Note: the PDK is modified. The flow below ran on ASAP7 with modified .lib files, in which the cells' delays, pin capacitances and power were randomly rescaled. The results are therefore not those of the original ASAP7. The other PDK files (.lef, .gds, wire RC) are unchanged.

--- src/rtl/signed_divmod_seq.sv ---
// Multi-cycle signed divide/modulo: restoring division on operand magnitudes,
// one quotient bit per cycle, then a sign fix-up, with valid/ready on both sides.
module signed_divmod_seq #(
  parameter int WIDTH = 8
) (
  input  logic             clk,
  input  logic             rst_n,
  input  logic             in_valid,
  output logic             in_ready,
  input  logic [WIDTH-1:0] in_sa,
  input  logic [WIDTH-1:0] in_sb,
  output logic             out_valid,
  input  logic             out_ready,
  output logic [WIDTH-1:0] out_sdiv,
  output logic [WIDTH-1:0] out_smod,
  output logic             out_div_zero,
  output logic             out_ovf
);

  localparam int CNT_W = $clog2(WIDTH) + 1;
  localparam logic [CNT_W-1:0] LAST_IT = CNT_W'(WIDTH - 1);
  localparam logic signed [WIDTH-1:0] MOST_NEG = {1'b1, {(WIDTH-1){1'b0}}};
  localparam logic signed [WIDTH-1:0] MINUS_ONE = '1;

  typedef enum logic [1:0] {IDLE, DIVIDE, FIXUP, DONE} state_t;

  state_t                  state;
  logic signed [WIDTH-1:0] sa_p0;
  logic signed [WIDTH-1:0] sb_p0;
  logic [WIDTH-1:0]        dvs_p0;
  logic [WIDTH-1:0]        quo_p1;
  logic [WIDTH-1:0]        rem_p1;
  logic [CNT_W-1:0]        cnt_p1;
  logic [WIDTH:0]          shifted;
  logic [WIDTH:0]          trial;

  // Magnitude as an unsigned value; the most-negative input maps to 2^(WIDTH-1).
  function automatic logic [WIDTH-1:0] mag(input logic [WIDTH-1:0] v);
    mag = v[WIDTH-1] ? (~v + 1'b1) : v;
  endfunction

  // Two's-complement negate with wrap to WIDTH bits.
  function automatic logic [WIDTH-1:0] neg_if(input logic en, input logic [WIDTH-1:0] v);
    neg_if = en ? (~v + 1'b1) : v;
  endfunction

  assign in_ready = (state == IDLE);

  // The dividend magnitude shifts out of quo_p1 MSB-first while quotient bits shift in.
  always_comb begin
    shifted = {rem_p1, quo_p1[WIDTH-1]};
    trial   = shifted - {1'b0, dvs_p0};
  end

  always_ff @(posedge clk or negedge rst_n) begin
    if (!rst_n) begin
      state        <= IDLE;
      sa_p0        <= '0;
      sb_p0        <= '0;
      dvs_p0       <= '0;
      quo_p1       <= '0;
      rem_p1       <= '0;
      cnt_p1       <= '0;
      out_valid    <= 1'b0;
      out_sdiv     <= '0;
      out_smod     <= '0;
      out_div_zero <= 1'b0;
      out_ovf      <= 1'b0;
    end else begin
      case (state)
        // Stage p0: operand capture
        IDLE: begin
          if (in_valid) begin
            sa_p0 <= in_sa;
            sb_p0 <= in_sb;
            if (in_sb == '0) begin
              out_sdiv     <= '0;
              out_smod     <= '0;
              out_div_zero <= 1'b1;
              out_ovf      <= 1'b0;
              out_valid    <= 1'b1;
              state        <= DONE;
            end else begin
              quo_p1 <= mag(in_sa);
              dvs_p0 <= mag(in_sb);
              rem_p1 <= '0;
              cnt_p1 <= '0;
              state  <= DIVIDE;
            end
          end
        end
        // Stage p1: restoring iterations
        DIVIDE: begin
          if (!trial[WIDTH]) begin
            rem_p1 <= trial[WIDTH-1:0];
            quo_p1 <= {quo_p1[WIDTH-2:0], 1'b1};
          end else begin
            rem_p1 <= shifted[WIDTH-1:0];
            quo_p1 <= {quo_p1[WIDTH-2:0], 1'b0};
          end
          cnt_p1 <= cnt_p1 + 1'b1;
          if (cnt_p1 == LAST_IT) state <= FIXUP;
        end
        // Stage p2: sign fix-up into the output registers
        FIXUP: begin
          out_sdiv     <= neg_if(sa_p0[WIDTH-1] ^ sb_p0[WIDTH-1], quo_p1);
          out_smod     <= neg_if(sa_p0[WIDTH-1], rem_p1);
          out_div_zero <= 1'b0;
          out_ovf      <= (sa_p0 == MOST_NEG) && (sb_p0 == MINUS_ONE);
          out_valid    <= 1'b1;
          state        <= DONE;
        end
        DONE: begin
          if (out_ready) begin
            out_valid <= 1'b0;
            state     <= IDLE;
          end
        end
        default: state <= IDLE;
      endcase
    end
  end

endmodule
--- config.mk ---
export PLATFORM = asap7
export DESIGN_NAME = signed_divmod_seq
export DESIGN_NICKNAME = d
export VERILOG_FILES = /design/src/rtl/signed_divmod_seq.sv
export SDC_FILE = /design/constraint.sdc
export NUM_CORES = 1
export LEC_CHECK = 0
export ABC_CLOCK_PERIOD_IN_PS = 540
export BUFFER_PORTS_ARGS = -buffer_cell BUFx4_ASAP7_75t_R
export CAP_MARGIN = 20
export CORE_MARGIN = 1
export CORE_UTILIZATION = 55
export CORNER = WC
export DETAILED_ROUTE_END_ITERATION = 6
export GPL_ROUTABILITY_DRIVEN = 0
export HOLD_SLACK_MARGIN = 6.0
export PLACE_DENSITY = 0.76
export RECOVER_POWER = 25
export SLEW_MARGIN = 5
export SYNTH_ARGS = -nofsm -noshare
export SYNTH_HDL_FRONTEND = slang
export SYNTH_SLANG_ARGS = --single-unit
export WC_NLDM_LIB_FILES = /design/modified/asap7sc7p5t_AO_RVT_SS_nldm_211120.lib /design/modified/asap7sc7p5t_INVBUF_RVT_SS_nldm_220122.lib /design/modified/asap7sc7p5t_OA_RVT_SS_nldm_211120.lib /design/modified/asap7sc7p5t_SIMPLE_RVT_SS_nldm_211120.lib /design/modified/asap7sc7p5t_SEQ_RVT_SS_nldm_220123.lib
--- constraint.sdc ---
# times in ps, capacitances in fF
create_clock -name clk -period 540 [get_ports clk]
set_clock_uncertainty 5 [all_clocks]
set_input_delay 135 -clock clk [delete_from_list [all_inputs] [get_ports clk]]
set_output_delay 135 -clock clk [all_outputs]
set_load 0.5 [all_outputs]
--- asap7_excerpts/config.mk ---
# Some lines of asap7/config.mk
# The design's config.mk overrides what is set with ?=.
export DONT_USE_CELLS          = *x1p*_ASAP7* *xp*_ASAP7*
export DONT_USE_CELLS          += SDF* ICG*
export IO_PLACER_H             ?= M4
export IO_PLACER_V             ?= M5
export PLACE_DENSITY ?= 0.60
export MIN_ROUTING_LAYER       ?= M2
export MIN_CLK_ROUTING_LAYER   ?= M4
export MAX_ROUTING_LAYER       ?= M7
--- asap7_excerpts/tech.lef ---
# Some lines of asap7/lef/asap7_tech_1x_201209.lef
LAYER M2
  TYPE ROUTING ;
  DIRECTION HORIZONTAL ;
  WIDTH 0.018 ;
  PITCH 0.045 0.036 ;
END M2
LAYER M3
  TYPE ROUTING ;
  DIRECTION VERTICAL ;
  PITCH 0.036 ;
  WIDTH 0.018 ;
END M3
LAYER M4
  TYPE ROUTING ;
  DIRECTION HORIZONTAL ;
  PITCH 0.048 ;
  WIDTH 0.024 ;
END M4
LAYER M5
  TYPE ROUTING ;
  DIRECTION VERTICAL ;
  PITCH 0.048 ;
  WIDTH 0.024 ;
END M5
LAYER M6
  TYPE ROUTING ;
  DIRECTION HORIZONTAL ;
  PITCH 0.064 ;
  WIDTH 0.032 ;
END M6
LAYER M7
  TYPE ROUTING ;
  DIRECTION VERTICAL ;
  PITCH 0.064 ;
  WIDTH 0.032 ;
  TYPE ROUTING ;
  DIRECTION VERTICAL ;
END M7
# Some lines of asap7/lef/asap7sc7p5t_28_R_1x_220121a.lef
SITE asap7sc7p5t
  CLASS CORE ;
  SIZE 0.054 BY 0.270 ;
END asap7sc7p5t
--- asap7_excerpts/setRC.tcl ---
# Some lines of asap7/setRC.tcl
# kohm/um and fF/um, for estimates until the routed wires are extracted.
set_layer_rc -layer M2 -resistance 4.62311E-02 -capacitance 1.84542E-01
set_layer_rc -layer M3 -resistance 3.63251E-02 -capacitance 1.53955E-01
set_layer_rc -layer M4 -resistance 2.03083E-02 -capacitance 1.89434E-01
set_layer_rc -layer M5 -resistance 1.93005E-02 -capacitance 1.71593E-01
set_layer_rc -layer M6 -resistance 1.18619E-02 -capacitance 1.76146E-01
set_layer_rc -layer M7 -resistance 1.25311E-02 -capacitance 1.47030E-01
set_wire_rc -signal -resistance 3.23151E-02 -capacitance 1.73323E-01
set_wire_rc -clock -resistance 5.13971E-02 -capacitance 1.44549E-01
--- asap7_excerpts/modified/cells.lib ---
/* Modified .lib (not the original ASAP7 values) */
/* An excerpt, not the whole library; the values are the modified ones that the flow read. It holds,
   for a selection of cell families, the type with the most total area after synthesis (run 1). It
   also covers part of the worst setup path after synthesis (run 1). Some of that path's arcs have
   their delay table, with only the index points near the path's slews and loads. Of an arc's
   conditions, only those that set its delay on the path are kept. The other tables are samples, cut
   to their first index points. All files have the units and conditions of the first. Other cells,
   attributes and tables are omitted. */
/* /design/modified/asap7sc7p5t_AO_RVT_SS_nldm_211120.lib (modified) */
library (asap7sc7p5t_AO_RVT_SS_nldm_211120) {
  delay_model : table_lookup;
  capacitive_load_unit (1,ff);
  leakage_power_unit : "1pW";
  time_unit : "1ps";
  voltage_unit : "1V";
  input_threshold_pct_fall : 50;
  input_threshold_pct_rise : 50;
  nom_voltage : 0.63;
  output_threshold_pct_fall : 50;
  output_threshold_pct_rise : 50;
  slew_lower_threshold_pct_fall : 10;
  slew_lower_threshold_pct_rise : 10;
  slew_upper_threshold_pct_fall : 90;
  slew_upper_threshold_pct_rise : 90;
  lu_table_template (delay_template_7x7_x1) {
    variable_1 : input_net_transition;
    variable_2 : total_output_net_capacitance;
  }
  cell (AO21x1_ASAP7_75t_R) {
    area : 0.08748;
    leakage_power () {
      value : 2648.65;
    }
    pin (Y) {
      direction : output;
      function : "(A1 * A2) + (B)";
    }
    pin (A1) {
      direction : input;
      capacitance : 0.627697;
      rise_capacitance : 0.627697;
      fall_capacitance : 0.618613;
    }
    pin (A2) {
      direction : input;
      capacitance : 0.644467;
      rise_capacitance : 0.644177;
      fall_capacitance : 0.644467;
    }
    pin (B) {
      direction : input;
      capacitance : 0.645552;
      rise_capacitance : 0.640916;
      fall_capacitance : 0.645552;
    }
  }
  cell (AOI21x1_ASAP7_75t_R) {
    area : 0.11664;
    pin (Y) {
      direction : output;
      function : "(!A1 * !B) + (!A2 * !B)";
      timing () {
        related_pin : "B";
        timing_sense : negative_unate;
        timing_type : combinational;
        when : "(A1 * !A2)";
        cell_rise (delay_template_7x7_x1) {
          index_1 ("20, 40, 80");
          index_2 ("0.36, 0.72");
          values ( \
            "13.6531, 15.5834", \
            "17.1283, 19.6759", \
            "21.4284, 24.8809" \
          );
        }
      }
    }
    pin (A1) {
      direction : input;
      capacitance : 1.25593;
      rise_capacitance : 1.24539;
      fall_capacitance : 1.25593;
    }
    pin (A2) {
      direction : input;
      capacitance : 1.08013;
      rise_capacitance : 1.08013;
      fall_capacitance : 1.07739;
    }
    pin (B) {
      direction : input;
      capacitance : 1.30095;
      rise_capacitance : 1.30095;
      fall_capacitance : 1.29837;
    }
  }
}
/* /design/modified/asap7sc7p5t_INVBUF_RVT_SS_nldm_220122.lib (modified) */
library (asap7sc7p5t_INVBUF_RVT_SS_nldm_211120) {
  lu_table_template (delay_template_7x7_x1) {
    variable_1 : input_net_transition;
    variable_2 : total_output_net_capacitance;
  }
  cell (BUFx2_ASAP7_75t_R) {
    area : 0.0729;
    leakage_power () {
      value : 3639.79;
    }
    pin (Y) {
      direction : output;
      function : "A";
    }
    pin (A) {
      direction : input;
      capacitance : 0.48624;
      rise_capacitance : 0.48624;
      fall_capacitance : 0.48612;
    }
  }
  cell (BUFx3_ASAP7_75t_R) {
    area : 0.08748;
    pin (Y) {
      direction : output;
      function : "A";
      timing () {
        related_pin : "A";
        timing_sense : positive_unate;
        timing_type : combinational;
        cell_fall (delay_template_7x7_x1) {
          index_1 ("10, 20");
          index_2 ("1.44, 2.88, 5.76");
          values ( \
            "24.5818, 27.7312, 32.9767", \
            "27.9804, 31.133, 36.3913" \
          );
        }
      }
    }
    pin (A) {
      direction : input;
      capacitance : 0.564199;
      rise_capacitance : 0.56415;
      fall_capacitance : 0.564199;
    }
  }
  cell (INVx1_ASAP7_75t_R) {
    area : 0.04374;
    leakage_power () {
      value : 1011.24;
    }
    pin (Y) {
      direction : output;
      function : "!A";
      timing () {
        related_pin : "A";
        timing_sense : negative_unate;
        timing_type : combinational;
        cell_rise (delay_template_7x7_x1) {
          index_1 ("5, 10, 20");
          index_2 ("0.72, 1.44, 2.88");
          values ( \
            "11.6252, 17.1093, 27.9381", \
            "13.6954, 19.2174, 30.0586", \
            "17.7957, 23.4337, 34.2993" \
          );
        }
      }
    }
    pin (A) {
      direction : input;
      capacitance : 0.532465;
      rise_capacitance : 0.532465;
      fall_capacitance : 0.531863;
    }
  }
}
/* /design/modified/asap7sc7p5t_OA_RVT_SS_nldm_211120.lib (modified) */
library (asap7sc7p5t_OA_RVT_SS_nldm_211120) {
  lu_table_template (delay_template_7x7_x1) {
    variable_1 : input_net_transition;
    variable_2 : total_output_net_capacitance;
  }
  power_lut_template (power_template_7x7_x1) {
    variable_1 : input_transition_time;
    variable_2 : total_output_net_capacitance;
  }
  cell (OA211x2_ASAP7_75t_R) {
    area : 0.11664;
    pin (Y) {
      direction : output;
      function : "(A1 * B * C) + (A2 * B * C)";
      timing () {
        related_pin : "C";
        timing_sense : positive_unate;
        timing_type : combinational;
        when : "(A1 * A2 * B)";
        cell_fall (delay_template_7x7_x1) {
          index_1 ("10, 20, 40");
          index_2 ("1.44, 2.88");
          values ( \
            "75.6626, 84.0173", \
            "80.1402, 88.5087", \
            "90.0125, 98.3341" \
          );
        }
      }
    }
    pin (A1) {
      direction : input;
      capacitance : 0.461568;
      rise_capacitance : 0.459055;
      fall_capacitance : 0.461568;
    }
    pin (A2) {
      direction : input;
      capacitance : 0.491031;
      rise_capacitance : 0.491031;
      fall_capacitance : 0.490572;
    }
    pin (B) {
      direction : input;
      capacitance : 0.372241;
      rise_capacitance : 0.372241;
      fall_capacitance : 0.367134;
    }
    pin (C) {
      direction : input;
      capacitance : 0.382659;
      rise_capacitance : 0.382659;
      fall_capacitance : 0.375634;
    }
  }
  cell (OAI22x1_ASAP7_75t_R) {
    area : 0.1458;
    leakage_power () {
      value : 5878.28;
    }
    pin (Y) {
      direction : output;
      function : "(!A1 * !A2) + (!B1 * !B2)";
      internal_power () {
        related_pin : "B2";
        when : "(!A1 * A2 * !B1)";
        rise_power (power_template_7x7_x1) {
          index_1 ("5, 10, 20");
          index_2 ("0.72, 1.44");
          values ( \
            "0.254899, 0.255706", \
            "0.251791, 0.252204", \
            "0.249192, 0.248311" \
          );
        }
      }
    }
    pin (A1) {
      direction : input;
      capacitance : 1.0061;
      rise_capacitance : 0.998068;
      fall_capacitance : 1.0061;
    }
    pin (A2) {
      direction : input;
      capacitance : 1.14729;
      rise_capacitance : 1.14729;
      fall_capacitance : 1.14524;
    }
    pin (B1) {
      direction : input;
      capacitance : 0.918177;
      rise_capacitance : 0.918177;
      fall_capacitance : 0.915619;
    }
    pin (B2) {
      direction : input;
      capacitance : 1.05924;
      rise_capacitance : 1.05924;
      fall_capacitance : 1.04798;
    }
  }
}
/* /design/modified/asap7sc7p5t_SIMPLE_RVT_SS_nldm_211120.lib (modified) */
library (asap7sc7p5t_SIMPLE_RVT_SS_nldm_211120) {
  lu_table_template (delay_template_7x7_x1) {
    variable_1 : input_net_transition;
    variable_2 : total_output_net_capacitance;
  }
  power_lut_template (power_template_7x7_x1) {
    variable_1 : input_transition_time;
    variable_2 : total_output_net_capacitance;
  }
  cell (AND2x2_ASAP7_75t_R) {
    area : 0.08748;
    leakage_power () {
      value : 2687.57;
    }
    pin (Y) {
      direction : output;
      function : "(A * B)";
    }
    pin (A) {
      direction : input;
      capacitance : 0.371422;
      rise_capacitance : 0.371422;
      fall_capacitance : 0.362838;
    }
    pin (B) {
      direction : input;
      capacitance : 0.407022;
      rise_capacitance : 0.406607;
      fall_capacitance : 0.407022;
    }
  }
  cell (AND3x1_ASAP7_75t_R) {
    area : 0.08748;
    pin (Y) {
      direction : output;
      function : "(A * B * C)";
      timing () {
        related_pin : "C";
        timing_sense : positive_unate;
        timing_type : combinational;
        cell_fall (delay_template_7x7_x1) {
          index_1 ("10, 20, 40");
          index_2 ("1.44, 2.88");
          values ( \
            "23.2275, 29.3426", \
            "26.2457, 32.3763", \
            "31.6901, 37.8342" \
          );
        }
      }
    }
    pin (A) {
      direction : input;
      capacitance : 0.455394;
      rise_capacitance : 0.454048;
      fall_capacitance : 0.455394;
    }
    pin (B) {
      direction : input;
      capacitance : 0.42424;
      rise_capacitance : 0.42424;
      fall_capacitance : 0.416647;
    }
    pin (C) {
      direction : input;
      capacitance : 0.423585;
      rise_capacitance : 0.423585;
      fall_capacitance : 0.414524;
    }
  }
  cell (MAJx2_ASAP7_75t_R) {
    area : 0.13122;
    leakage_power () {
      value : 6645.91;
    }
    pin (Y) {
      direction : output;
      function : "(A * B) + (A * C) + (B * C)";
      timing () {
        related_pin : "A";
        timing_sense : positive_unate;
        timing_type : combinational;
        cell_rise (delay_template_7x7_x1) {
          index_1 ("5, 10, 20");
          index_2 ("1.44, 2.88");
          values ( \
            "24.0996, 28.5756", \
            "25.2589, 29.7225", \
            "27.6887, 32.1425" \
          );
        }
      }
    }
    pin (A) {
      direction : input;
      capacitance : 0.639262;
      rise_capacitance : 0.638933;
      fall_capacitance : 0.639262;
    }
    pin (B) {
      direction : input;
      capacitance : 1.20316;
      rise_capacitance : 1.1935;
      fall_capacitance : 1.20316;
    }
    pin (C) {
      direction : input;
      capacitance : 1.01501;
      rise_capacitance : 1.01501;
      fall_capacitance : 1.01305;
    }
  }
  cell (NAND2x1_ASAP7_75t_R) {
    area : 0.08748;
    leakage_power () {
      value : 2070.4;
    }
    pin (Y) {
      direction : output;
      function : "(!A) + (!B)";
      timing () {
        related_pin : "A";
        timing_sense : negative_unate;
        timing_type : combinational;
        cell_rise (delay_template_7x7_x1) {
          index_1 ("5, 10");
          index_2 ("0.72, 1.44");
          values ( \
            "18.8702, 24.8537", \
            "20.943, 26.9779" \
          );
        }
      }
    }
    pin (A) {
      direction : input;
      capacitance : 1.09138;
      rise_capacitance : 1.09138;
      fall_capacitance : 1.05306;
    }
    pin (B) {
      direction : input;
      capacitance : 1.09084;
      rise_capacitance : 1.09074;
      fall_capacitance : 1.09084;
    }
  }
  cell (NOR2x1_ASAP7_75t_R) {
    area : 0.08748;
    leakage_power () {
      value : 2772.69;
    }
    pin (Y) {
      direction : output;
      function : "(!A * !B)";
      timing () {
        related_pin : "A";
        timing_sense : negative_unate;
        timing_type : combinational;
        cell_rise (delay_template_7x7_x1) {
          index_1 ("5, 10, 20");
          index_2 ("0.72, 1.44, 2.88");
          values ( \
            "13.2475, 17.6651, 26.4038", \
            "14.798, 19.2483, 28.023", \
            "17.4821, 21.9657, 30.7938" \
          );
        }
      }
    }
    pin (A) {
      direction : input;
      capacitance : 0.893195;
      rise_capacitance : 0.867437;
      fall_capacitance : 0.893195;
    }
    pin (B) {
      direction : input;
      capacitance : 0.907871;
      rise_capacitance : 0.907871;
      fall_capacitance : 0.906234;
    }
  }
  cell (OR2x2_ASAP7_75t_R) {
    area : 0.08748;
    leakage_power () {
      value : 4724.65;
    }
    pin (Y) {
      direction : output;
      function : "(A) + (B)";
    }
    pin (A) {
      direction : input;
      capacitance : 0.406809;
      rise_capacitance : 0.399593;
      fall_capacitance : 0.406809;
    }
    pin (B) {
      direction : input;
      capacitance : 0.418666;
      rise_capacitance : 0.418666;
      fall_capacitance : 0.417801;
    }
  }
  cell (OR5x1_ASAP7_75t_R) {
    area : 0.11664;
    pin (Y) {
      direction : output;
      function : "(A) + (B) + (C) + (D) + (E)";
      timing () {
        related_pin : "E";
        timing_sense : positive_unate;
        timing_type : combinational;
        cell_fall (delay_template_7x7_x1) {
          index_1 ("5, 10, 20");
          index_2 ("0.72, 1.44, 2.88");
          values ( \
            "64.2817, 70.7344, 80.9212", \
            "65.3398, 71.7953, 81.9864", \
            "67.0792, 73.5232, 83.6935" \
          );
        }
      }
    }
    pin (A) {
      direction : input;
      capacitance : 0.41543;
      rise_capacitance : 0.41543;
      fall_capacitance : 0.413639;
    }
    pin (B) {
      direction : input;
      capacitance : 0.373876;
      rise_capacitance : 0.368513;
      fall_capacitance : 0.373876;
    }
    pin (C) {
      direction : input;
      capacitance : 0.372547;
      rise_capacitance : 0.365565;
      fall_capacitance : 0.372547;
    }
    pin (D) {
      direction : input;
      capacitance : 0.373648;
      rise_capacitance : 0.365424;
      fall_capacitance : 0.373648;
    }
    pin (E) {
      direction : input;
      capacitance : 0.405636;
      rise_capacitance : 0.396562;
      fall_capacitance : 0.405636;
    }
  }
  cell (TIEHIx1_ASAP7_75t_R) {
    area : 0.04374;
    leakage_power () {
      value : 2.65202;
    }
    pin (H) {
      direction : output;
      function : "1";
    }
  }
  cell (XNOR2x2_ASAP7_75t_R) {
    area : 0.16038;
    leakage_power () {
      value : 4034.35;
    }
    pin (Y) {
      direction : output;
      function : "(A * B) + (!A * !B)";
      timing () {
        related_pin : "A";
        timing_sense : positive_unate;
        timing_type : combinational;
        when : "B";
        cell_rise (delay_template_7x7_x1) {
          index_1 ("5, 10");
          index_2 ("1.44, 2.88");
          values ( \
            "25.4585, 30.1568", \
            "26.515, 31.215" \
          );
        }
      }
      internal_power () {
        related_pin : "B";
        when : "!A";
        rise_power (power_template_7x7_x1) {
          index_1 ("5, 10");
          index_2 ("1.44, 2.88, 5.76");
          values ( \
            "0.375747, 0.381107, 0.386297", \
            "0.372308, 0.377556, 0.382766" \
          );
        }
      }
    }
    pin (A) {
      direction : input;
      capacitance : 1.09165;
      rise_capacitance : 1.09067;
      fall_capacitance : 1.09165;
    }
    pin (B) {
      direction : input;
      capacitance : 1.03914;
      rise_capacitance : 1.03914;
      fall_capacitance : 0.936114;
    }
  }
}
/* /design/modified/asap7sc7p5t_SEQ_RVT_SS_nldm_220123.lib (modified) */
library (asap7sc7p5t_SEQ_RVT_SS_nldm_220123) {
  lu_table_template (delay_template_7x7) {
    variable_1 : input_net_transition;
    variable_2 : total_output_net_capacitance;
  }
  power_lut_template (passive_power_template_7x1) {
    variable_1 : input_transition_time;
  }
  cell (DFFASRHQNx1_ASAP7_75t_R) {
    area : 0.37908;
    leakage_power () {
      value : 8569.39;
    }
    pin (QN) {
      direction : output;
      function : "IQN";
      timing () {
        related_pin : "CLK";
        timing_sense : non_unate;
        timing_type : rising_edge;
        cell_rise (delay_template_7x7) {
          index_1 ("5, 10, 20");
          index_2 ("0.72, 1.44");
          values ( \
            "64.8535, 71.846", \
            "66.4377, 73.4428", \
            "69.6354, 76.6472" \
          );
        }
      }
    }
    pin (CLK) {
      direction : input;
      capacitance : 0.533798;
      rise_capacitance : 0.533798;
      fall_capacitance : 0.533077;
      internal_power () {
        when : "(!D * !RESETN * !SETN * !QN)";
        rise_power (passive_power_template_7x1) {
          index_1 ("5, 10");
          values ( \
            "0.233495, 0.231766" \
          );
        }
      }
    }
    pin (D) {
      direction : input;
      capacitance : 0.649208;
      rise_capacitance : 0.649208;
      fall_capacitance : 0.641682;
    }
    pin (RESETN) {
      direction : input;
      capacitance : 0.865951;
      rise_capacitance : 0.865951;
      fall_capacitance : 0.862311;
    }
    pin (SETN) {
      direction : input;
      capacitance : 1.26248;
      rise_capacitance : 1.26248;
      fall_capacitance : 1.26186;
    }
    ff (IQN,IQNN) {
      clear : "!SETN";
      clocked_on : "CLK";
      next_state : "!D";
      preset : "!RESETN";
    }
  }
}
(results with the modified .lib)
# --- Word-level counts from Yosys, hierarchy flattened ---
# Index checks and enable logic that the tools add are counted.
totals:
  reg_bits: 65
  output_inout_bits: 20
  elab_cells: 79
classes:
  n_bitwise: 6
  addsub: 6
  muxes: 32
  reduce_logical: 12
  eq_ne: 11
op_table:
  columns: ["op", "count"]
  rows:
  - ["8-bit two-way mux", 11]
  - ["8-bit one-hot mux with 2 select lines", 4]
  - ["8-bit by 1-bit adder with 8-bit output, second input constant", 4]
  - ["8-bit inverter", 4]
  - ["3-bit AND reduction", 4]
  - ["9-bit by 8-bit subtractor with 9-bit output", 1]
  - ["8-bit by 1-bit == test with 1-bit output, second input constant", 1]
  - ["8-bit == test, second input constant", 1]
  - ["8-bit zero test", 1]
  - ["2-bit two-way mux", 4]
  - ["4-bit two-way mux", 2]
  - ["2-bit != test, second input constant", 4]
  - ["2-bit one-hot mux with 4 select lines", 1]
  - ["4-bit one-hot mux with 2 select lines", 1]
  - ["1-bit two-way mux", 6]
  - ["4-bit by 1-bit adder with 4-bit output, second input constant", 1]
  - ["2-bit == test, second input constant", 2]
  - ["4-bit by 3-bit == test with 1-bit output, second input constant", 1]
  - ["1-bit one-hot mux with 2 select lines", 2]
  - ["4-bit AND reduction", 1]
  - ["2-bit nonzero test", 2]
  - ["1-bit one-hot mux with 3 select lines", 1]
  - ["3-bit nonzero test", 1]
  - ["2-bit by 1-bit == test with 1-bit output, second input constant", 1]
  - ["other kinds (6)", 6]

# --- Depth between registers and ports, before layout ---
# Gate-level depths: netlist (run 1).
depth:
  ltp_word: 6
  depth_mapped: 10
  depth_no_buf: 9

# --- Least setup slack after synthesis (run 1) ---
# No wires, ideal clock.
synth_path:
  kind: "input -> register"
  startpoint: "in in_sb[4]"
  endpoint: "reg quo_p1[6]"
  setup_slack_ps: 15.1
  setup_time_ps: 31.7
  arrival_ps: 488.3
  stages: 8
  required_ps: 503.3
  path_buffers: 2
  path_cell_list: "OR5x1 OR4x1 BUFx3 AND3x1 OR2x2 BUFx6f OA211x2 AOI21x1"
synth_via:
  elab_chain_len: 3
synth_lines:
  columns: ["item", "line_no", "text"]
  rows:
  - ["start: declaration", "11", "input logic [WIDTH-1:0] in_sb,"]
  - ["8-bit zero test", "76", "if (in_sb == '0) begin"]
  - ["2-bit != test (no line)", null, null]
  - ["3-bit AND reduction (no line)", null, null]
  - ["end signal: assignment", "84", "quo_p1 <= mag(in_sa);"]
  - ["end signal: assignment", "96", "quo_p1 <= {quo_p1[WIDTH-2:0], 1'b1};"]
  - ["end signal: assignment", "99", "quo_p1 <= {quo_p1[WIDTH-2:0], 1'b0};"]
  - ["end: declaration", "31", "logic [WIDTH-1:0] quo_p1;"]
# No other way between the ends.
# A chain may end at the register's enable or synchronous reset.

# --- Worst setup path after layout (run 1) ---
layout_path:
  startpoint: "reg dvs_p0[0]"
  endpoint: "reg quo_p1[0]"
layout_via:
  elab_chain_len: 3
layout_lines:
  columns: ["item", "line_no", "text"]
  rows:
  - ["start: declaration", "30", "logic [WIDTH-1:0] dvs_p0;"]
  - ["start signal: assignment", "85", "dvs_p0 <= mag(in_sb);"]
  - ["9-bit by 8-bit subtractor with 9-bit output", "52", "trial = shifted - {1'b0, dvs_p0};"]
  - ["1-bit two-way mux", "94", "if (!trial[WIDTH]) begin"]
  - ["8-bit one-hot mux with 2 select lines", "70", "case (state)"]
# No other way between the ends.

# --- The excerpt's cells in the synthesized netlist (run 1) ---
synth_cells_by_type:
  columns: ["lib_cell", "count", "area_um2"]
  rows:
  - ["DFFASRHQNx1", 65, 24.640]
  - ["XNOR2x2", 31, 4.972]
  - ["OAI22x1", 25, 3.645]
  - ["AO21x1", 35, 3.062]
  - ["INVx1", 41, 1.793]
  - ["AND2x2", 18, 1.575]
  - ["NOR2x1", 17, 1.487]
  - ["NAND2x1", 15, 1.312]
  - ["BUFx2", 16, 1.166]
  - ["AND3x1", 13, 1.137]
  - ["OR2x2", 11, 0.962]
  - ["AOI21x1", 8, 0.933]
  - ["MAJx2", 6, 0.787]
  - ["OA211x2", 3, 0.350]
  - ["OR5x1", 3, 0.350]
  - ["BUFx3", 2, 0.175]
  - ["TIEHIx1", 1, 0.044]
  - ["other types (18)", 72, 8.646]
  - ["total", 382, 57.037]

# --- Cell delays on the worst setup path before layout (run 1) ---
# No wires, ideal clock.
synth_path_start:
  kind: "input -> register"
  input_arrival_ps: 135.0
synth_arcs:
  columns: ["lib_cell", "arc", "edges", "input_slew_ps", "load_fF", "cell_delay_ps"]
  rows:
  - ["OR5x1", "E to Y", "fall to fall", 0.0, 1.96, 73.4]
  - ["OR4x1", "D to Y", "fall to fall", 36.0, 0.56, 55.4]
  - ["BUFx3", "A to Y", "fall to fall", 18.9, 4.35, 33.4]
  - ["AND3x1", "C to Y", "fall to fall", 20.4, 2.35, 30.2]
  - ["OR2x2", "B to Y", "fall to fall", 23.3, 1.07, 35.0]
  - ["BUFx6f", "A to Y", "fall to fall", 14.5, 7.52, 29.7]
  - ["OA211x2", "C to Y", "fall to fall", 18.5, 1.30, 78.6]
  - ["AOI21x1", "B to Y", "fall to rise", 31.6, 0.65, 17.5]
synth_capture:
  arrival_ps: 488.3
  required_ps: 503.3
  setup_slack_ps: 15.1

(results with the modified .lib)
==> impl_metrics.py, run 1 <==
metrics = {
    "power": {
        "comb_power_share_pct": 56.8,
        "ir_worst_vdd_v": 0.003911,
        "p_seq_share_pct": 33.3,
        "p_per_area_mw_per_mm2": 11080,
        "clkPwrFrac_pct": 9.9,
        "p_sw_mw": 0.3011,
        "total_power_mw": 0.7576,
        "p_int_mw": 0.4552,
        "power.leakage_nw": 1269,
        "swShare_pct": 39.75,
    },
    "routing": {
        "viasPerCell": 6.566,
        "drtAntennaViolNets": 0,
        "m2Wirelength_um": 376,
        "routed_wl_um": 985,
        "m3_wirelength_um": 487,
        "first_pass_iters": 3,
        "wl_m4_um": 106,
        "drtIter0Drc": 91,
        "num_vias": 3802,
        "drcViolationCount": 0,
        "wl_per_cell_um": 1.701,
    },
    "sta": {
        "rsz0062_at_grt": "false",
        "hold_ws_ps": 67.38,
        "relSlewSlack_pct": -49.18,
        "fin_setup_tns_ps": 0,
        "slew_violations": 66,
        "setup_viol": 0,
        "finalWorstSetupSlack_ps": 22.47,
        "finalCritPeriodShare_pct": 95.84,
        "fin_crit_ps": 517.5,
        "finalHoldViolCount": 0,
        "fmax_ghz": 1.932,
        "worst_slew_pin_slew_ps": 477.4,
    },
    "placement": {
        "placedInstanceArea_um2": 66.27,
        "dp_cells": 560,
        "portBuffers": 39,
        "dpl_worst_slack_ps": 23.80,
        "dp_hpwl_um": 775.9,
    },
    "logic_synthesis": {
        "netlist_area_um2": 57.04,
        "synth.top_cells.by_area": "DFFASRHQNx1, XNOR2x2, OAI22x1, AO21x1, OA21x2",
        "ys_seq_area_share_pct": 43.20,
        "syn_area_per_cell_um2": 0.1493,
        "yosysUniqueCellTypes": 35,
        "synth_warnings": 1,
        "yosys.area.top_type": "DFFASRHQNx1",
        "ys_ff_latch": 65,
        "synthCells": 382,
        "synth.top_cell.area_share_pct": 43.20,
    },
    "cts": {
        "clock_tree.root_cell": "BUFx2",
        "cts.clk_slew.worst_paths_ps": 62,
        "cts_sinks": 65,
        "clockBufferDepth": 2,
        "cts_buffers": 9,
        "cts_tree": "done",
        "clk_latency_ps": 92,
        "htree_levels": 3,
    },
    "grt": {
        "overflow": 0,
        "grtUsageTotal_pct": 8.536,
        "grt_pass1_wl_um": 1671,
        "grt_max_degree": 66,
        "grt_pass1_vias": 3565,
    },
    "critical_path": {
        "slowest_stage": "DFFASRHQNx1",
        "r2r_setup_slack_ps": 22,
        "required_ps": 602,
        "path_delay_family": "compound AO/OA/AOI/OAI gates",
        "start_kind": "flip-flop",
        "cp-end-kind": "flip-flop",
        "path_cells": "INVx1 > AND2x2 > FAx1 > MAJx2 > OA21x2 > OA31x2 > XNOR2x1 > OA222x2 > INVx3",
        "path_class": "flip-flop to flip-flop",
        "worstPathArrival_ps": 580,
        "cpPeakStageDelay_ps": 100,
        "cp_max_fo": 9,
        "cp_num_buf_inv": 2,
    },
    "floorplanning": {
        "initial_core_util_pct": 56.24,
        "row_count": 37,
        "io-pin-count": 40,
        "coreArea_um2": 101.4,
        "dieArea_um2": 148.4,
        "die_h_um": 12.18,
        "chipWidth_um": 12.18,
    },
    "flow_run": {
        "cap_violations": 0,
    },
    "cells_and_area": {
        "final_cell_mix": "DFFASRHQNx1, TIEHIx1, INVx1",
        "fin_area_um2": 68.37,
        "area_growth_pct": 19.86,
        "multiInputGateArea_um2": 28.53,
        "final_util_pct": 67.41,
        "seqCellArea_um2": 24.64,
        "fin_cells": 579,
        "diodes": 0,
        "fill_cells": 534,
        "final_nets": 521,
        "drive_gt1_share_pct": 35.84,
    },
    "worst_hold_path": {
        "min_path_type": "input pin to flip-flop",
    },
    "status": {
        "status": "finished, violations left",
        "violations": "max-slew violations",
    },
}
power by group through the flow:
stage          combinational, mW  sequential [mW]  clock, mW
2_1_floorplan              0.368            0.247          0
3_3_place_gp               0.418            0.254          0
3_5_place_dp               0.423            0.256          0
4_1_cts                    0.424            0.252     0.0755
5_1_grt                    0.452            0.257     0.0795
6_report                   0.430            0.252     0.0751
area by class of cell:
type / instances / share of cell area [%]
well taps: 74 / 3.156
flip-flops and latches: 65 / 36.04
clock buffers: 10 / 1.599
tie cells: 65 / 4.159
repair buffers: 65 / 9.362
multi-input cells: 251 / 41.74
clock inverters: 6 / 1.130
inverters: 43 / 2.815
logic make-up after synthesis:
| kind of cell | Yosys count | synth area share, % |
|---|---|---|
| other | 1 | 0.07669 |
| AO/OA/AOI/OAI | 115 | 23.16 |
| adder cells (fa/ha/maj) | 7 | 1.738 |
| flip-flops | 65 | 43.20 |
| AND/OR/NAND/NOR | 90 | 14.11 |
| XOR/XNOR | 39 | 11.02 |
| buffers and inverters | 65 | 6.697 |
flip-flops by register name, summed over array words and instances, names as in the netlist:
name,flops
sb_p0,8
out_valid,1
out_sdiv,8
rem_p1,8
out_ovf,1
state,2
dvs_p0,8
quo_p1,8
out_smod,8
sa_p0,8
cnt_p1,4
out_div_zero,1
timing repair:
action | in CTS | in global routing
hold buffers | 0 | 0
setup endpoints to repair | 0 | 1
gates resized for setup | 0 | 0
setup buffers | 0 | 3
cells in the mapped netlist:
master / instances
AND2x2: 18
AND3x1: 13
AND4x1: 2
AO21x1: 35
AO221x1: 2
AO22x1: 2
AO32x1: 8
AOI21x1: 8
AOI22x1: 1
BUFx2: 16
BUFx3: 2
BUFx4f: 1
BUFx6f: 3
DFFASRHQNx1: 65
FAx1: 1
INVx1: 41
INVx2: 1
INVx3: 1
MAJx2: 6
NAND2x1: 15
NOR2x1: 17
OA211x2: 3
OA21x2: 20
OA222x2: 1
OA31x2: 2
OAI21x1: 8
OAI22x1: 25
OR2x2: 11
OR3x1: 7
OR4x1: 4
OR5x1: 3
TIEHIx1: 1
XNOR2x1: 2
XNOR2x2: 31
XOR2x2: 6
worst paths after layout:
check	startpoint	end	cells past startpoint
min in group asynchronous	rst_n	out_sdiv[3]	1
max in group asynchronous	rst_n	sb_p0[6]	1
hold / removal	in_sb[2]	sb_p0[2]	2
setup / recovery	dvs_p0[0]	quo_p1[0]	9
setup reg to reg	dvs_p0[0]	quo_p1[0]	9
hold reg to reg	out_smod[6]	out_smod[6]	1
routing by layer:
metal / global-route usage (%) / share of wire [%]
M7: 0 / 0
M6: 0 / 0
M5: 2.018 / 1.4
M4: 3.021 / 11
M3: 16.98 / 49
M2: 19.95 / 38
Note: power is estimated with default switching activity, not from simulation.
==> run 2: changes to the inputs <==
--- a/config.mk
+++ b/config.mk
@@ -5,16 +5,16 @@
 export SDC_FILE = /design/constraint.sdc
 export NUM_CORES = 1
 export LEC_CHECK = 0
-export ABC_CLOCK_PERIOD_IN_PS = 540
+export ABC_CLOCK_PERIOD_IN_PS = 460
 export BUFFER_PORTS_ARGS = -buffer_cell BUFx4_ASAP7_75t_R
 export CAP_MARGIN = 20
 export CORE_MARGIN = 1
-export CORE_UTILIZATION = 55
+export CORE_UTILIZATION = 54
 export CORNER = WC
 export DETAILED_ROUTE_END_ITERATION = 6
 export GPL_ROUTABILITY_DRIVEN = 0
 export HOLD_SLACK_MARGIN = 6.0
-export PLACE_DENSITY = 0.76
+export PLACE_DENSITY = 0.78
 export RECOVER_POWER = 25
 export SLEW_MARGIN = 5
 export SYNTH_ARGS = -nofsm -noshare
==> constraint.sdc (replaced) <==
# times in ps, capacitances in fF
create_clock -name clk -period 460 [get_ports clk]
set_clock_uncertainty 5 [all_clocks]
set_input_delay 115 -clock clk [delete_from_list [all_inputs] [get_ports clk]]
set_output_delay 115 -clock clk [all_outputs]
set_load 0.5 [all_outputs]
(results with the modified .lib)
==> impl_metrics.py, run 2 (synthesis gave the netlist of run 1 again) <==
metrics = {
    "status": {
        "status": "finished, violations left",
        "violations": "negative setup slack",
    },
    "sta": {
        "rsz0062_at_grt": "true",
        "finalCritPeriodShare_pct": 106.8,
        "finalWorstSetupSlack_ps": -31.48,
        "worst_slew_pin_slew_ps": 251.9,
        "slew_violations": 0,
        "fin_crit_ps": 491.5,
        "setup_viol": 9,
        "relSlewSlack_pct": 21.27,
        "fmax_ghz": 2.035,
        "fin_setup_tns_ps": -218.3,
        "finalHoldViolCount": 0,
    },
    "cells_and_area": {
        "drive_gt1_share_pct": 40.52,
        "final_nets": 560,
        "fin_cells": 617,
        "final_cell_mix": "DFFASRHQNx1, TIEHIx1, BUFx3",
        "area_growth_pct": 24.92,
        "fin_area_um2": 71.25,
        "diodes": 0,
    },
    "flow_run": {
        "cap_violations": 0,
    },
    "routing": {
        "num_vias": 4030,
        "wl_per_cell_um": 1.720,
        "drtAntennaViolNets": 0,
        "viasPerCell": 6.532,
        "drtIter0Drc": 112,
        "drcViolationCount": 0,
        "first_pass_iters": 4,
        "routed_wl_um": 1061,
    },
    "critical_path": {
        "start_kind": "flip-flop",
        "required_ps": 538,
        "cp-end-kind": "flip-flop",
        "cp_max_fo": 6,
        "worstPathArrival_ps": 570,
        "path_class": "flip-flop to flip-flop",
    },
    "grt": {
        "grtUsagem3_pct": 19.05,
        "grt_pass1_wl_um": 1758,
        "overflow": 0,
        "grt_max_degree": 36,
        "use_m4_pct": 2.712,
        "use_m2_pct": 20.22,
        "grtUsageTotal_pct": 9.104,
        "gr-max-usage-layer": "M2",
        "grt_pass1_vias": 3805,
    },
    "floorplanning": {
        "chipWidth_um": 12.28,
        "initial_core_util_pct": 55.94,
        "die_h_um": 12.28,
        "row_count": 37,
        "dieArea_um2": 150.7,
        "io-pin-count": 40,
        "coreArea_um2": 102.0,
    },
    "power": {
        "total_power_mw": 0.9164,
        "swShare_pct": 39.63,
        "p_per_area_mw_per_mm2": 12860,
        "comb_power_share_pct": 60.7,
        "clkPwrFrac_pct": 7.6,
        "p_int_mw": 0.5519,
        "p_seq_share_pct": 31.7,
        "p_sw_mw": 0.3631,
        "power.leakage_nw": 1391,
        "ir_worst_vdd_v": 0.005222,
    },
    "cts": {
        "clk_latency_ps": 90,
        "cts.clk_slew.worst_paths_ps": 52,
        "clockBufferDepth": 2,
        "clock_tree.root_cell": "BUFx2",
        "htree_levels": 3,
        "cts_tree": "done",
        "ctsResizeCount": 0,
        "cts_buffers": 9,
        "cts_sinks": 65,
    },
    "placement": {
        "placedInstanceArea_um2": 69.34,
        "dpl_worst_slack_ps": -21.55,
        "portBuffers": 39,
        "dp_hpwl_um": 824.6,
        "dp_cells": 592,
    },
    "worst_hold_path": {
        "min_path_type": "input pin to flip-flop",
    },
}
==> run 2: path summary, 6_finish.rpt <==
check	from	end	slack [ps]	depth (start not counted)
min reg2reg	out_smod[4]	out_smod[4]	73	1
min	in_sa[5]	sa_p0[5]	53	2
max in group asynchronous	rst_n	sb_p0[6]	206	2
min in group asynchronous	rst_n	out_sdiv[1]	70	1
max reg2reg	dvs_p0[0]	rem_p1[7]	-31	10
max	dvs_p0[0]	rem_p1[7]	-31	10
==> run 2: area by class of cell <==
type	instances	area [um2]
clock buffers	10	0.8019
repair buffers	104	9.914
multi-input cells	251	28.61
fillers	566	30.71
well taps	74	2.158
tie cells	65	2.843
flip-flops and latches	65	24.64
inverters	43	1.954
clock inverters	5	0.3353
==> run 2: per-layer routing <==
layer  part of all wire [%]  wire length, um
M7                        0                0
M6                        0                0
M5                      2.0               21
M4                       11              113
M3                       52              548
M2                       36              377
==> run 2: through the flow <==
| step | hold slack, ps | util (%) |
|---|---|---|
| after floorplan | 70.99 | - |
| after global placement | 73.58 | 68.01 |
| after detailed placement | 73.98 | 68.01 |
| after CTS | 43.89 | 69.56 |
| after global routing | 45.32 | 69.88 |
| final | 53.40 | 69.88 |
==> run 2: what timing repair did <==
action / CTS / global route
endpoints found under the setup margin: 9 / 9
pin swaps: 10 / 0
setup buffers: 5 / 5
hold buffers: 0 / 0
cloned: 0 / 0
==> run 2: worst max-delay path, stage by stage (launching register included) <==
cell and delay, ps:
DFFASRHQNx1 94, INVx2 24, AND2x4 27, FAx1 24
MAJx2 39, OA21x2 53, OA31x2 59, XNOR2x1 44
BUFx3 39, OR3x1 39, AO32x1 36
==> run 2: power groups by stage <==
stage               logic [mW]  clock network [mW]  registers, mW
finish                   0.556              0.0697          0.291
global route             0.582              0.0741          0.296
CTS                      0.547              0.0698          0.291
detailed placement       0.536                   0          0.295
global placement         0.529                   0          0.294
floorplan                0.436                   0          0.291
==> run 3: changes to the inputs <==
--- a/config.mk
+++ b/config.mk
@@ -5,6 +5,7 @@
 export SDC_FILE = /design/constraint.sdc
 export NUM_CORES = 1
 export LEC_CHECK = 0
+export ABC_AREA = 1
 export ABC_CLOCK_PERIOD_IN_PS = 460
 export BUFFER_PORTS_ARGS = -buffer_cell BUFx4_ASAP7_75t_R
 export CAP_MARGIN = 20
@@ -16,6 +17,7 @@
 export HOLD_SLACK_MARGIN = 6.0
 export PLACE_DENSITY = 0.78
 export RECOVER_POWER = 25
+export SETUP_SLACK_MARGIN = 15.0
 export SLEW_MARGIN = 5
 export SYNTH_ARGS = -nofsm -noshare
 export SYNTH_HDL_FRONTEND = slang
(results with the modified .lib)
==> impl_metrics.py, run 3 <==
metrics = {
    "critical_path": {
        "critPathCapture": "rem_p1[6]",
        "cpPeakStageDelay_ps": 96,
        "start_kind": "flip-flop",
        "r2r-start": "quo_p1[7]",
        "r2r_setup_slack_ps": 32,
        "path_cells": "INVx2 > NOR2x1 > FAx1 > INVx2 > OR2x2 > AOI21x1 > AOI211x1 > NOR2x2 > NAND2x1 > AO21x2",
        "slowest_stage": "DFFASRHQNx1",
        "startpoint": "quo_p1[7]",
        "cp-end-kind": "flip-flop",
        "cp_num_buf_inv": 2,
        "cp_max_fo": 6,
        "cp.depth": 10,
        "r2r_end": "rem_p1[6]",
        "r2r_cells": 10,
        "path_delay_family": "simple AND/OR/NAND/NOR gates",
        "path_common_cell": "INVx2",
        "required_ps": 544,
        "path_class": "flip-flop to flip-flop",
        "worstPathArrival_ps": 512,
    },
    "routing": {
        "drcViolationCount": 0,
        "num_vias": 4152,
        "routed_wl_um": 1059,
        "drtAntennaViolNets": 0,
        "wl_per_cell_um": 1.629,
        "drtIter0Drc": 112,
        "first_pass_iters": 4,
        "viasPerCell": 6.388,
    },
    "logic_synthesis": {
        "netlist_area_um2": 60.00,
        "ys_top_cells_by_count": "INVx1, DFFASRHQNx1, AO21x1, NOR2x1, AND3x1",
        "synth.top_cells.by_area": "DFFASRHQNx1, AO21x1, XOR2x2, NOR2x1, INVx1",
        "synth_comb_area_leader": "compound AO/OA/AOI/OAI gates",
        "synth-async-reset-ratio_pct": 100.0,
        "synthAdderAreaFrac_pct": 1.434,
        "synthCells": 453,
        "yosys.area.top_type": "DFFASRHQNx1",
        "yosysUniqueCellTypes": 36,
        "syn_area_per_cell_um2": 0.1324,
        "synthFlopType": "DFFASRHQNx1",
        "ys_ff_latch": 65,
        "synth-xor-area-share_pct": 7.485,
        "synth.top_cell.area_share_pct": 41.07,
        "ys_seq_area_share_pct": 41.07,
        "synth_warnings": 1,
        "synth_compound_area_share_pct": 20.87,
        "synth.most_common_cell": "INVx1",
        "yosys.area_share.simple_pct": 20.10,
    },
    "status": {
        "status": "finished, violations left",
        "violations": "max-slew violations",
    },
    "grt": {
        "grtUsageTotal_pct": 8.454,
        "overflow": 0,
        "grt_max_degree": 66,
        "grt_pass1_vias": 3958,
        "grt_pass1_wl_um": 1760,
    },
    "flow_run": {
        "cap_violations": 0,
    },
    "cells_and_area": {
        "multiInputGateArea_um2": 29.93,
        "diodes": 0,
        "final_nets": 590,
        "final_common_cell": "INVx1",
        "fill_cells": 605,
        "seqCellArea_um2": 24.64,
        "final_util_pct": 66.79,
        "drive_gt1_share_pct": 26.48,
        "area_growth_pct": 19.66,
        "final_cell_mix": "INVx1, DFFASRHQNx1, TIEHIx1",
        "fin_area_um2": 71.79,
    },
    "sta": {
        "finalHoldViolCount": 0,
        "fmax_ghz": 2.336,
        "finalWorstSetupSlack_ps": 31.83,
        "relSlewSlack_pct": -51.76,
        "fin_setup_tns_ps": 0,
        "setup_viol": 0,
        "rsz0062_at_grt": "true",
        "slew_violations": 66,
        "fin_crit_ps": 428.2,
        "finalCritPeriodShare_pct": 93.08,
        "worst_slew_pin_slew_ps": 485.6,
    },
    "floorplanning": {
        "chipWidth_um": 12.54,
        "io-pin-count": 40,
        "row_count": 38,
        "coreArea_um2": 107.5,
        "initial_core_util_pct": 55.82,
        "die_h_um": 12.54,
        "dieArea_um2": 157.3,
    },
    "placement": {
        "portBuffers": 39,
        "dpl_worst_slack_ps": 14.71,
        "placedInstanceArea_um2": 68.83,
        "dp_hpwl_um": 839.3,
    },
    "worst_hold_path": {
        "min_path_type": "input pin to flip-flop",
        "min-delay-start": "out_ready",
    },
    "cts": {
        "cts_sinks": 65,
        "clk_latency_ps": 94,
        "cts_buffers": 9,
        "clockBufferDepth": 2,
        "htree_levels": 3,
        "clock_tree.root_cell": "BUFx2",
        "cts_tree": "done",
        "cts.clk_slew.worst_paths_ps": 59,
    },
    "power": {
        "p_per_area_mw_per_mm2": 12310,
        "power.leakage_nw": 1247,
        "ir_worst_vdd_v": 0.005222,
    },
}
==> run 3: changes by cell type in the layout (fill, tap and decap cells not counted), sizes merged, moves of 8 or more <==
cell,change
NAND2,-8
XNOR2,-31
AO21,+33
OR2,-9
AND3,+23
XOR2,+20
NOR2,+29
INV,+39
AOI21,+8
OA21,-13
OAI22,-24
BUF,-45
==> run 3: logic make-up after synthesis <==
family / Yosys count
xor+xnor: 28
flops: 65
compound gates: 120
fa+ha+maj: 6
buf+inv: 101
other cells: 1
simple gates: 132
==> run 3: how the worst min path moves through the flow <==
| stage | endpoint | cells after the start |
|---|---|---|
| global placement | out_valid | 1 |
| global route | state[1] | 2 |
| detailed placement | out_valid | 1 |
| finish | state[1] | 2 |
| CTS | state[1] | 2 |
| floorplan | out_valid | 1 |
==> run 3: layer usage <==
layer	share of wire, %	GRT usage [%]	vias to the layer above	wire (um)
M1	-	-	1641	-
M2	37	18.66	2276	392
M3	51	17.80	209	540
M4	9.7	2.577	26	103
M5	2.0	2.149	0	21
M6	0	0	0	0
M7	0	0	-	0
==> run 3: what timing repair did <==
item                       CTS  global route
hold endpoints to repair     0             0
setup endpoints to repair    0             9
setup buffers                0             2
hold buffers                 0             0
gates resized for setup      0             2
==> run 3: area by class of cell <==
cell class	instances	share of cell area, %
tie cells	65	3.960
inverters	85	5.280
multi-input cells	286	41.69
flip-flops and latches	65	34.32
well taps	76	3.087
repair buffers	57	7.778
clock inverters	4	1.137
clock buffers	12	2.742
==> run 3: metrics by stage <==
| step | std cells | hold slack (ps) | power [mW] |
|---|---|---|---|
| 4_1_cts | 648 | 34.52 | 0.8814 |
| 6_report | 650 | 36.82 | 0.8840 |
| 3_5_place_dp | 632 | 79.81 | 0.7707 |
| 5_1_grt | 650 | 27.31 | 0.9198 |
| 3_3_place_gp | 632 | 80.22 | 0.7622 |
| 2_1_floorplan | 517 | 70.91 | 0.6981 |
==> run 3: power breakdown <==
group / leakage [nW] / total [mW] / internal, mW / switching, mW
Combinational: 860 / 0.507 / 0.237 / 0.269
Sequential: 305 / 0.265 / 0.217 / 0.0475
Clock: 82.8 / 0.112 / 0.0536 / 0.0582
Total: 1250 / 0.884 / 0.508 / 0.375
